===== src/rtl/laundry_pkg.sv =====
// Shared types and constants for the laundry request scheduler slice.
// Floor indices are 0..3; floors travel between blocks as one-hot vectors.
package laundry_pkg;

    localparam int NUM_FLOORS = 4;

    typedef enum logic [2:0] {
        IDLE      = 3'd0,
        ISSUE     = 3'd1,
        WAIT_DONE = 3'd2,
        RETIRE    = 3'd3,
        GAP       = 3'd4
    } state_t;

    localparam logic [NUM_FLOORS-1:0] FLOOR0 = 4'b0001;
    localparam logic [NUM_FLOORS-1:0] FLOOR1 = 4'b0010;
    localparam logic [NUM_FLOORS-1:0] FLOOR2 = 4'b0100;
    localparam logic [NUM_FLOORS-1:0] FLOOR3 = 4'b1000;

    function automatic logic [1:0] onehot_to_idx(input logic [NUM_FLOORS-1:0] oh);
        logic [1:0] idx;
        idx = '0;
        for (int i = 0; i < NUM_FLOORS; i++) begin
            if (oh[i]) idx = 2'(i);
        end
        return idx;
    endfunction

endpackage


===== src/rtl/rr_arbiter4.sv =====
// Combinational 4-way round-robin pick: the first set pending bit at or after
// rr_ptr (ascending, wrapping 3->0) wins and is returned one-hot.
module rr_arbiter4
    import laundry_pkg::*;
(
    input  logic [NUM_FLOORS-1:0] pending,
    input  logic [1:0]            rr_ptr,
    output logic [NUM_FLOORS-1:0] grant,
    output logic                  valid
);

    logic [1:0] idx;

    // Scan from the farthest candidate back to rr_ptr so the nearest one lands last.
    always_comb begin
        grant = '0;
        idx   = '0;
        for (int i = NUM_FLOORS - 1; i >= 0; i--) begin
            idx = rr_ptr + 2'(i);
            if (pending[idx]) grant = FLOOR0 << idx;
        end
    end

    assign valid = |pending;

endmodule


===== src/rtl/laundry_request_scheduler.sv =====
// Captures per-floor laundry calls, issues one floor at a time round-robin to
// the laundry controller, and retires each job on wash_done or watchdog expiry.
module laundry_request_scheduler
    import laundry_pkg::*;
#(
    parameter int TIMEOUT_CYCLES = 200,
    parameter int TMR_W          = 8,
    parameter int GAP_CYCLES     = 2
) (
    input  logic                  clk,
    input  logic                  reset,
    input  logic [NUM_FLOORS-1:0] call_btn,
    input  logic                  wash_done,
    output logic                  start,
    output logic [NUM_FLOORS-1:0] req_laundry,
    output logic [NUM_FLOORS-1:0] send,
    output logic [NUM_FLOORS-1:0] pending,
    output logic                  busy,
    output logic                  timeout_err,
    output state_t                state_dbg
);

    // Handshake: start is a one-cycle launch with req_laundry/send valid; the
    // floor is held until wash_done (only honoured in WAIT_DONE) or the watchdog.
    localparam logic [TMR_W-1:0] TIMEOUT_LAST = TMR_W'(TIMEOUT_CYCLES - 1);
    localparam logic [TMR_W-1:0] GAP_LAST     = TMR_W'(GAP_CYCLES - 1);

    state_t                state, state_next;
    logic [NUM_FLOORS-1:0] pending_q, grant, grant_clr;
    logic [NUM_FLOORS-1:0] cur_floor, cur_floor_next;
    logic [1:0]            rr_ptr, rr_ptr_next;
    logic [TMR_W-1:0]      timer, timer_next;
    logic                  grant_valid;

    rr_arbiter4 u_arb (
        .pending (pending_q),
        .rr_ptr  (rr_ptr),
        .grant   (grant),
        .valid   (grant_valid)
    );

    always_ff @(posedge clk or negedge reset) begin
        if (!reset) begin
            state     <= IDLE;
            pending_q <= '0;
            cur_floor <= '0;
            rr_ptr    <= '0;
            timer     <= '0;
        end else begin
            state     <= state_next;
            pending_q <= (pending_q & ~grant_clr) | call_btn;
            cur_floor <= cur_floor_next;
            rr_ptr    <= rr_ptr_next;
            timer     <= timer_next;
        end
    end

    // The winner's pending bit is dropped on the edge into ISSUE, so it never shows while served.
    always_comb begin
        state_next     = state;
        cur_floor_next = cur_floor;
        rr_ptr_next    = rr_ptr;
        timer_next     = timer;
        grant_clr      = '0;
        start          = 1'b0;
        req_laundry    = '0;
        timeout_err    = 1'b0;
        case (state)
            IDLE: begin
                if (grant_valid) begin
                    state_next     = ISSUE;
                    cur_floor_next = grant;
                    grant_clr      = grant;
                end
            end
            ISSUE: begin
                start       = 1'b1;
                req_laundry = cur_floor;
                timer_next  = '0;
                state_next  = WAIT_DONE;
            end
            WAIT_DONE: begin
                req_laundry = cur_floor;
                timer_next  = timer + 1'b1;
                if (wash_done) begin
                    state_next = RETIRE;
                end else if (timer == TIMEOUT_LAST) begin
                    timeout_err = 1'b1;
                    state_next  = RETIRE;
                end
            end
            RETIRE: begin
                rr_ptr_next    = onehot_to_idx(cur_floor) + 2'd1;
                cur_floor_next = '0;
                timer_next     = '0;
                state_next     = (GAP_CYCLES == 0) ? IDLE : GAP;
            end
            GAP: begin
                if (timer == GAP_LAST) begin
                    timer_next = '0;
                    state_next = IDLE;
                end else begin
                    timer_next = timer + 1'b1;
                end
            end
            default: state_next = IDLE;
        endcase
    end

    assign send      = req_laundry;
    assign pending   = pending_q;
    assign busy      = (state != IDLE);
    assign state_dbg = state;

endmodule


===== config.mk =====
export PLATFORM = asap7
export DESIGN_NAME = laundry_request_scheduler
export DESIGN_NICKNAME = d
export VERILOG_FILES = /design/src/rtl/laundry_pkg.sv /design/src/rtl/rr_arbiter4.sv /design/src/rtl/laundry_request_scheduler.sv
export SDC_FILE = /design/constraint.sdc
export NUM_CORES = 1
export LEC_CHECK = 0
export ABC_AREA = 1
export BUFFER_PORTS_ARGS = -buffer_cell BUFx2_ASAP7_75t_R
export CAP_MARGIN = 20
export CORE_ASPECT_RATIO = 0.6
export CORE_MARGIN = 3
export CORE_UTILIZATION = 48
export CORNER = BC
export DETAILED_ROUTE_END_ITERATION = 16
export HOLD_SLACK_MARGIN = 10.0
export PLACE_DENSITY = 0.71
export SETUP_SLACK_MARGIN = 15.0
export SLEW_MARGIN = 20
export SYNTH_ARGS = -nofsm -noshare
export SYNTH_HDL_FRONTEND = slang
export SYNTH_SLANG_ARGS = --single-unit

===== constraint.sdc =====
# times in ps, capacitances in fF
create_clock -name clk -period 170 [get_ports clk]
set_input_delay 0 -clock clk [delete_from_list [all_inputs] [get_ports clk]]
set_output_delay 0 -clock clk [all_outputs]
set_load 2 [all_outputs]

==> run_results.csv, run 1 <==
group,metric,value,unit
pwr,vdd_drop_max,0.0192,V
route,final_antenna_net_count,0,
setup_path,path_buf_inv,2,
synthesis,synth_compound_area_share,15.8,%
setup_path,rrSetupSlack,-13,ps
global_routing,grt_usage,3.86,%
run_status,status,"finished with violations",
cells_and_area,antenna_cells,0,
synthesis,synth.top_cell.area_share,34.5,%
timing,fin_ws,-13.3,ps
setup_path,worstPathArrival,209,ps
hold_path,hp-class,"primary input to asynchronous set/reset pin",
clocking,h-tree-depth,1,
cells_and_area,area_delta_synth_final,47.8,%
clocking,cts_buffers,3,
synthesis,syn_area_per_cell,0.129,um2
setup_path,r2r-start,"state_dbg[0]",
synthesis,yosysWarnings,1,
clocking,clock_path_buffers,2,
route,drt-initial-drc-count,29,
synthesis,synthCells,179,
cells_and_area,nets,299,
timing,finalCriticalPeriod,183,ps
pwr,p_leak,0.0227,uW
synthesis,synth_comb_area_leader,"simple AND/OR/NAND/NOR gates",
timing,worstMarginPinSlew,71.7,ps
placed_design,place_inst,284,
route,vias,1923,
floorplanning,die_x,15.0,um
setup_path,cpPeakStageDelay,48,ps
global_routing,overflow,0,
setup_path,crit_type,"register to register",
setup_path,path_cells,"BUFx3 > NAND2x2 > XOR2x2 > NAND3x2 > NOR2x2 > INVx2 > NAND2x1 > AND3x2",
run_status,violations,"setup timing",
floorplanning,start_util,50.5,%
synthesis,synthXorXnorAreaFrac,0.694,%
cells_and_area,seqCellArea,7.96,um2
clocking,clock_latency,35,ps
cells_and_area,fin_cells,329,
timing,maxSlewHeadroom,77.6,%
setup_path,reg2reg_to,"timer[5]",
floorplanning,core.rowCount,19,
route,firstDrtPassIters,2,
global_routing,grt_pass1_wl,852,um
cells_and_area,drive_above_1_share,52.6,%
floorplanning,die_h,11.4,um
floorplanning,core_area,45.7,um2
job,cap_viol_max_count,0,
placed_design,port_buffers,24,
route,via_per_inst,5.84,
setup_path,startpoint,"state_dbg[0]",
pwr,powerDensity,52500,mW/mm2
global_routing,grt_pass1_vias,1744,
synthesis,synth-simple-area-share,38.3,%
setup_path,crit_path_end,"timer[5]",
clocking,cts-root-buf,"BUFx2",
synthesis,synth_area_leaders,"DFFASRHQNx1 34%, NAND2x1 9.1%, OAI21x1 6.6%, NAND2x2 6.3%, INVx1 4.4%",
timing,setup_viol,26,
timing,skew,3.78,ps
synthesis,yosysSeqAreaShare,34.5,%
route,avgRoutedWirePerCell,1.63,um
cells_and_area,multi_input_area,13.3,um2
placed_design,hpwl,416,um
clocking,clock_sinks,21,
floorplanning,pin_count,25,
synthesis,syn-cell-area,23.1,um2
setup_path,path_delay_family,"simple AND/OR/NAND/NOR gates",
route,drcViolationCount,0,
global_routing,grt_max_degree,22,
clocking,clk_pin_slew,27,ps
setup_path,start_kind,"register",
synthesis,synth_top_area_cell,"DFFASRHQNx1",
synthesis,synth_adder_area_share,0,%
synthesis,ys_types,33,
timing,finalHoldViolCount,0,
clocking,cts_tree,"built",
setup_path,reg2reg_depth,8,
timing,report.final.slew_viol_count,0,
setup_path,end_kind,"register",
setup_path,cp.depth,8,
timing,final.period_utilization,108,%
synthesis,ys_ff_latch,21,
floorplanning,die_area,170,um2
timing,fmaxAchievable,5460,MHz
setup_path,worstPathRequired,195,ps
setup_path,cp_max_fo,6,
route,totalWireLength,537,um
timing,rsz0062_at_grt,"true",
placed_design,dp_slack,-5.14,ps
setup_path,slowest_stage,"DFFASRHQNx1",
cells_and_area,fillCellCount,237,
placed_design,place.gp.congestion,0.531,
## worst min path at each step
stage	startpoint	endpoint	slack (ps)	cells after the start
after detailed placement	reset	state_dbg[1]	10	1
after CTS	reset	state_dbg[1]	15	5
after floorplan	reset	cur_floor[0]	-17	0
final	reset	state_dbg[0]	14	5
after global routing	reset	state_dbg[0]	14	5
after global placement	reset	state_dbg[1]	11	1
## logic make-up (layout without fill, tap and decap cells)
logic type,count (synthesis),count (layout)
and+or+nand+nor,83,83
buffers and inverters,40,132
AOI/OAI and AO/OA,33,33
DFF,21,21
other,1,21
xor gates and xnor gates,1,1
## area by class of cell
type	count	share of cell area [%]
inverters	32	5.00
multi-input cells	117	39.0
flip-flops and latches	21	23.3
repair buffers	96	25.8
well taps	38	3.25
tie cells	21	2.69
clock buffers	4	0.854
## worst min-delay path: cells and delay by family
family,cells,cell delay (ps)
buffers and inverters,5,77
## cell usage in the layout, fill, tap and decap left out, types with 2 or more instances in the layout
cell and n:
NAND2x1 19, NAND3x1 6, OA21x2 3, AND2x2 5, NOR3x1 2, BUFx3 45
AO21x1 4, BUFx2 39, AND3x1 10, NAND2x2 15, AND2x4 5, INVx2 6
INVx6 2, DFFASRHQNx1 21, AO21x2 3, INVx1 22, OA211x2 3, AOI21x1 6
OAI21x1 13, BUFx6f 16, NOR2x2 3, TIEHIx1 21, AND4x1 3, NOR2x1 9
## flip-flops by register name, summed over array words and instances (netlist names)
name	cells
timer	8
cur_floor	4
pending	4
state_dbg	3
rr_ptr	2
## per-stage QoR
step           hold slack [ps]  setup TNS (ps)  util (%)  instance area [um2]  total power [uW]
2_1_floorplan            -16.9           -49.6         -                 24.0              1130
3_3_place_gp              11.0           -11.9      63.4                 29.0              1410
3_5_place_dp              10.1           -17.5      63.4                 29.0              1410
4_1_cts                   14.6            -172      73.0                 33.4              1730
5_1_grt                   14.0            -377      74.7                 34.1              1860
6_report                  14.0            -235      74.7                 34.1              1790
## Yosys cell counts (all sizes together)
master and n:
OAI21 13, NOR2 12, AOI21 6, OR2 1
DFFASRHQN 21, BUF 8, NOR3 2, AND4 4
AND3 11, NAND3 7, XOR2 1, AO21 7
OR3 1, OA21 3, OA211 3, OR4 1
NAND2 34, AO22 1, INV 32, TIEHI 1
AND2 10
## per-layer routing
layer / vias up / routed length (um) / global-route usage, %
M1: 765 / - / -
M2: 1034 / 216 / 9.20
M3: 110 / 241 / 7.15
M4: 14 / 63 / 1.71
M5: 0 / 15 / 0.633
M6: 0 / 0 / 0
M7: - / 0 / 0
## where the power goes
| group | internal, uW | leakage (uW) | total, uW | switching (uW) |
|---|---|---|---|---|
| clock network | 31.6 | 0.000174 | 88.9 | 57.4 |
| registers | 248 | 0.00234 | 310 | 61.4 |
| logic | 686 | 0.0202 | 1390 | 707 |
| total | 966 | 0.0227 | 1790 | 825 |
## what timing repair did
action | 4_1_cts | 5_1_grt
endpoints found under the setup margin | 27 | 30
hold buffers | 21 | 0
gates resized for setup | 37 | 6
setup buffers | 14 | 6
pin swaps | 28 | 9
endpoints found under the hold margin | 26 | 0
No activity file was read; power rests on OpenSTA's default activity.
==> run 2: changes to the inputs <==
Settings changed: BUFFER_PORTS_ARGS -buffer_cell BUFx2_ASAP7_75t_R to not set, DONT_BUFFER_PORTS set to 1, PLACE_DENSITY 0.71 to 0.63.
Clock period 170 ps to 190 ps, I/O delays scaled along.
==> run 2 against run 1 <==
  * The run now ends clean
  * Clock skew down 0.90 ps
  * Via count down 5.4%
  * Worst setup slack better by 20 ps
  * Highest routed layer unchanged
  * Core utilization down 9.0 points
==> run_results.csv, run 2 (synthesis results as in run 1) <==
group,metric,value,unit
run_status,status,"finished clean",
cells_and_area,area_delta_synth_final,29.9,%
timing,finalHoldViolCount,0,
pwr,p_clk_share,5.6,%
route,firstDrtPassIters,2,
cells_and_area,layout_common_cells,"31 x BUFx2, 27 x BUFx3, 22 x INVx1",
cells_and_area,antenna_cells,0,
route,drt-initial-drc-count,29,
setup_path,crit_type,"register to register",
clocking,cts_buffers,3,
floorplanning,die_x,15.0,um
clocking,clk_pin_slew,25,ps
clocking,cts_tree,"built",
timing,finalCriticalPeriod,183,ps
floorplanning,core.rowCount,19,
route,final_antenna_net_count,0,
cells_and_area,largest-register,"timer",
global_routing,grt_usage,3.60,%
timing,report.final.slew_viol_count,0,
cells_and_area,final_common_cell,"BUFx2",
timing,setup_viol,0,
pwr,power,1380,uW
placed_design,dp_slack,8.96,ps
setup_path,end_kind,"register",
timing,final.period_utilization,96.4,%
floorplanning,pin_count,25,
route,avgRoutedWirePerCell,1.77,um
placed_design,port_buffers,0,
pwr,internal_power,692,uW
timing,fin_hold_ws,15.2,ps
floorplanning,start_util,50.5,%
cells_and_area,nets,260,
route,drcViolationCount,0,
pwr,vdd_drop_max,0.0154,V
job,cap_viol_max_count,0,
timing,worstMarginPinSlew,73.5,ps
clocking,clock_sinks,21,
timing,maxSlewHeadroom,77.0,%
pwr,pwr-share-seq,20.7,%
global_routing,grt_max_degree,22,
pwr,p_leak,0.0178,uW
cells_and_area,fillCellCount,252,
timing,rsz0062_at_grt,"true",
timing,setup_tns,0,ps
clocking,clock_path_buffers,2,
pwr,powerDensity,46000,mW/mm2
placed_design,place.gp.congestion,0.533,
placed_design,hpwl,387,um
cells_and_area,largest_reg_flops,8,
setup_path,worstPathRequired,212,ps
hold_path,hp-class,"primary input to asynchronous set/reset pin",
timing,fin_ws,6.88,ps
cells_and_area,drive_above_1_share,44.0,%
floorplanning,die_h,11.4,um
pwr,netSwitchingPower,689,uW
global_routing,overflow,0,
floorplanning,core_area,45.7,um2
clocking,h-tree-depth,1,
setup_path,worstPathArrival,205,ps
setup_path,start_kind,"register",
timing,fmaxAchievable,5460,MHz
global_routing,grt_pass1_vias,1644,
floorplanning,die_area,170,um2
clocking,clock_latency,35,ps
timing,skew,2.88,ps
route,via_per_inst,6.27,
global_routing,grt_pass1_wl,795,um
setup_path,cp_max_fo,9,
clocking,cts-root-buf,"BUFx2",
pwr,p_comb_share,73.6,%
route,vias,1819,
pwr,swShare,49.9,%
route,totalWireLength,513,um
==> run 2: cell count changes in the layout (fill, tap and decap cells not counted), moves of 2 or more <==
cell / before / now
BUFx2: 39 / 31
BUFx3: 45 / 27
BUFx6f: 16 / 3
NAND2x1: 19 / 21
NAND2x2: 15 / 13
==> run 2: power groups by stage <==
stage,logic (uW),registers (uW),clock network [uW]
2_1_floorplan,719,290,0
3_5_place_dp,835,291,0
6_report,1020,286,77.6
3_3_place_gp,829,290,0
4_1_cts,960,285,79.7
5_1_grt,1060,291,85.1
==> run 2: area by class of cell <==
class                      count  area, um2  area share (%)
timing repair buffer          57       4.77            15.9
sequential                    21       7.96            26.5
inverter                      32       1.71            5.69
tap                           38       1.11            3.69
tie                           21      0.919            3.06
multi-input combinational    117       13.3            44.2
clock buffer                   4      0.292           0.972
==> run 2: critical path: stages (launching register included) <==
cell	delay, ps
DFFASRHQNx1	46
BUFx6f	19
INVx6	10
NAND2x2	12
AO21x2	21
NAND2x2	9
OA21x2	20
NAND2x2	11
NAND2x2	9
NAND2x2	7
==> run 2: metal layers <==
metal | up-vias | GRT usage [%] | wire length, um
M4 | 17 | 1.78 | 59
M6 | 0 | 0 | 0
M7 | - | 0 | 0
M5 | 0 | 0.536 | 13
M1 | 688 | - | -
M2 | 1013 | 8.68 | 214
M3 | 101 | 6.44 | 225
==> run 2: repair_timing <==
item,CTS,global route
endpoints found under the setup margin,18,22
hold buffers,27,0
pin swaps,9,4
setup buffers,12,4
hold endpoints to repair,26,0
gates resized for setup,7,6
==> run 2: worst paths after layout <==
| check | from | endpoint | slack, ps | depth (start not counted) |
|---|---|---|---|---|
| hold reg to reg | timer[7] | timer[7] | 44 | 1 |
| hold / removal | reset | timer[0] | 15 | 5 |
| min in group clk | call_btn[2] | pending[2] | 18 | 7 |
| setup / recovery | rr_ptr[0] | pending[3] | 7 | 9 |
| max in group asynchronous | reset | pending[1] | 155 | 5 |
| setup reg to reg | rr_ptr[0] | pending[3] | 7 | 9 |
==> run 2: per-stage QoR <==
| stage | std cells | area (um2) | utilization (%) |
|---|---|---|---|
| final | 290 | 30.0 | 65.6 |
| after global routing | 290 | 30.0 | 65.6 |
| after CTS | 286 | 29.3 | 64.1 |
| after detailed placement | 243 | 25.7 | 56.2 |
| after global placement | 243 | 25.7 | 56.2 |
| after floorplan | 199 | 24.0 | - |
==> run 3: changes to the inputs <==
Settings changed: CORE_UTILIZATION 48 to 40, PLACE_DENSITY 0.63 to 0.61.
==> run 3 against run 2 <==
  * Hold slack worse by 1.7 ps
  * Via count increased by 1.7%
  * Sequential cell count is the same
  * Core utilization shrank 4.8 points
  * Maximum frequency grew 0.67%
  * Combinational power up 9%
  * Critical path type unchanged
  * Highest routed layer unchanged
==> run_results.csv, run 3 (synthesis results as in run 1) <==
group,metric,value,unit
run_status,status,"finished clean",
cells_and_area,fin_util,60.8,%
pwr,power,1500,uW
route,via_per_inst,6.07,
job,cap_viol_max_count,0,
timing,worstMarginPinSlew,69.6,ps
route,drt-m2-wl,216,um
global_routing,grt_pass1_vias,1657,
route,drcViolationCount,0,
hold_path,hp-class,"primary input to asynchronous set/reset pin",
timing,setup_viol,0,
route,vias,1850,
pwr,p_leak,0.0203,uW
floorplanning,pin_count,25,
setup_path,path_cells,"BUFx3 > NAND2x2 > XOR2x2 > BUFx6f > INVx1 > OR3x1 > NAND2x1",
route,drt-initial-drc-count,34,
route,totalWireLength,531,um
setup_path,cp.depth,7,
timing,report.final.slew_viol_count,0,
cells_and_area,layout_common_cells,"35 x BUFx3, 30 x BUFx2, 22 x INVx1",
cells_and_area,largest_reg_flops,8,
cells_and_area,drive_above_1_share,48.3,%
clocking,clk_pin_slew,27,ps
timing,finalCriticalPeriod,182,ps
placed_design,place.gp.congestion,0.528,
timing,skew,3.62,ps
route,avgRoutedWirePerCell,1.74,um
global_routing,grt_usage,3.35,%
timing,rsz0062_at_grt,"true",
clocking,cts_buffers,3,
timing,maxSlewHeadroom,78.2,%
floorplanning,die_area,188,um2
cells_and_area,multi_input_area,13.7,um2
cells_and_area,final_common_cell,"BUFx3",
route,topRoutingLayerUsed,"M5",
cells_and_area,largest-register,"timer",
setup_path,path_buf_inv,3,
setup_path,cp_max_fo,5,
pwr,powerDensity,46600,mW/mm2
cells_and_area,seqCellArea,7.96,um2
setup_path,rrSetupSlack,8,ps
setup_path,crit_type,"register to register",
setup_path,path_delay_family,"flip-flops",
setup_path,cpPeakStageDelay,46,ps
cells_and_area,nets,273,
cells_and_area,antenna_cells,0,
cells_and_area,area_delta_synth_final,39.0,%
cells_and_area,fillCellCount,272,
clocking,clock_path_buffers,2,
cells_and_area,fin_cells,305,
timing,fmaxAchievable,5500,MHz
route,firstDrtPassIters,2,
timing,final.period_utilization,95.7,%
global_routing,overflow,0,
setup_path,worstPathRequired,212,ps
global_routing,grt_pass1_wl,812,um
clocking,clock_sinks,21,
floorplanning,die_h,11.9,um
floorplanning,die_x,15.8,um
setup_path,reg2reg_depth,7,
setup_path,worstPathArrival,204,ps
floorplanning,core_area,52.8,um2
route,final_antenna_net_count,0,
pwr,vdd_drop_max,0.0214,V
setup_path,r2r-start,"state_dbg[1]",
clocking,cts-root-buf,"BUFx2",
timing,setup_tns,0,ps
floorplanning,core.rowCount,20,
route,wl_m3,241,um
clocking,clock_latency,35,ps
timing,fin_hold_ws,13.5,ps
timing,finalHoldViolCount,0,
floorplanning,start_util,43.8,%
setup_path,slowest_stage,"DFFASRHQNx1",
setup_path,start_kind,"register",
clocking,h-tree-depth,1,
global_routing,grt_max_degree,22,
placed_design,hpwl,402,um
clocking,cts_tree,"built",
setup_path,reg2reg_to,"timer[3]",
placed_design,place_inst,247,
placed_design,port_buffers,0,
route,dr_wl_m4,59,um
setup_path,end_kind,"register",
==> run 3: cell count changes in the layout (fill, tap and decap cells not counted), sizes merged <==
cell | before | now
BUF | 61 | 74
==> run 3: where the power goes <==
| group | switching (uW) | internal [uW] |
|---|---|---|
| Sequential | 60.3 | 222 |
| Clock | 51.4 | 57.1 |
| Combinational | 607 | 498 |
| Total | 719 | 777 |
==> run 3: worst max-delay path by stage <==
stage	startpoint	to	slack (ps)
global route	state_dbg[1]	timer[3]	2
finish	state_dbg[1]	timer[3]	8
floorplan	state_dbg[0]	timer[5]	5
global placement	state_dbg[0]	timer[5]	12
detailed placement	state_dbg[0]	timer[5]	9
CTS	state_dbg[1]	timer[7]	10
==> run 3: area by class of cell <==
class	count	share of cell area, %
Multi-Input combinational cell	117	42.6
Sequential cell	21	24.8
Timing Repair Buffer	70	19.3
Inverter	32	5.36
Tap cell	40	3.63
Tie cell	21	2.86
Clock buffer	4	1.41
==> run 3: through the flow <==
step,worst slack (ps),instance area (um2)
after global placement,12.5,25.9
final,8.10,32.1
after detailed placement,9.30,25.9
after global routing,1.78,32.1
after floorplan,5.25,24.0
after CTS,10.1,31.1
==> run 3: layer usage <==
metal	up-vias	GRT usage [%]
M1	711	-
M2	1013	8.06
M3	102	6.05
M4	24	1.59
M5	0	0.589
M6	0	0
M7	-	0
==> run 3: worst min-delay path, stage by stage <==
cell and delay [ps]:
BUFx2 10, BUFx2 11, BUFx2 11, BUFx2 12, BUFx2 33
==> run 3: timing repair <==
action / CTS / global route
resized for setup: 14 / 9
setup buffers: 21 / 6
hold buffers: 27 / 0
endpoints found under the setup margin: 19 / 24
gates cloned: 0 / 0
endpoints found under the hold margin: 26 / 0
pin swaps: 19 / 16
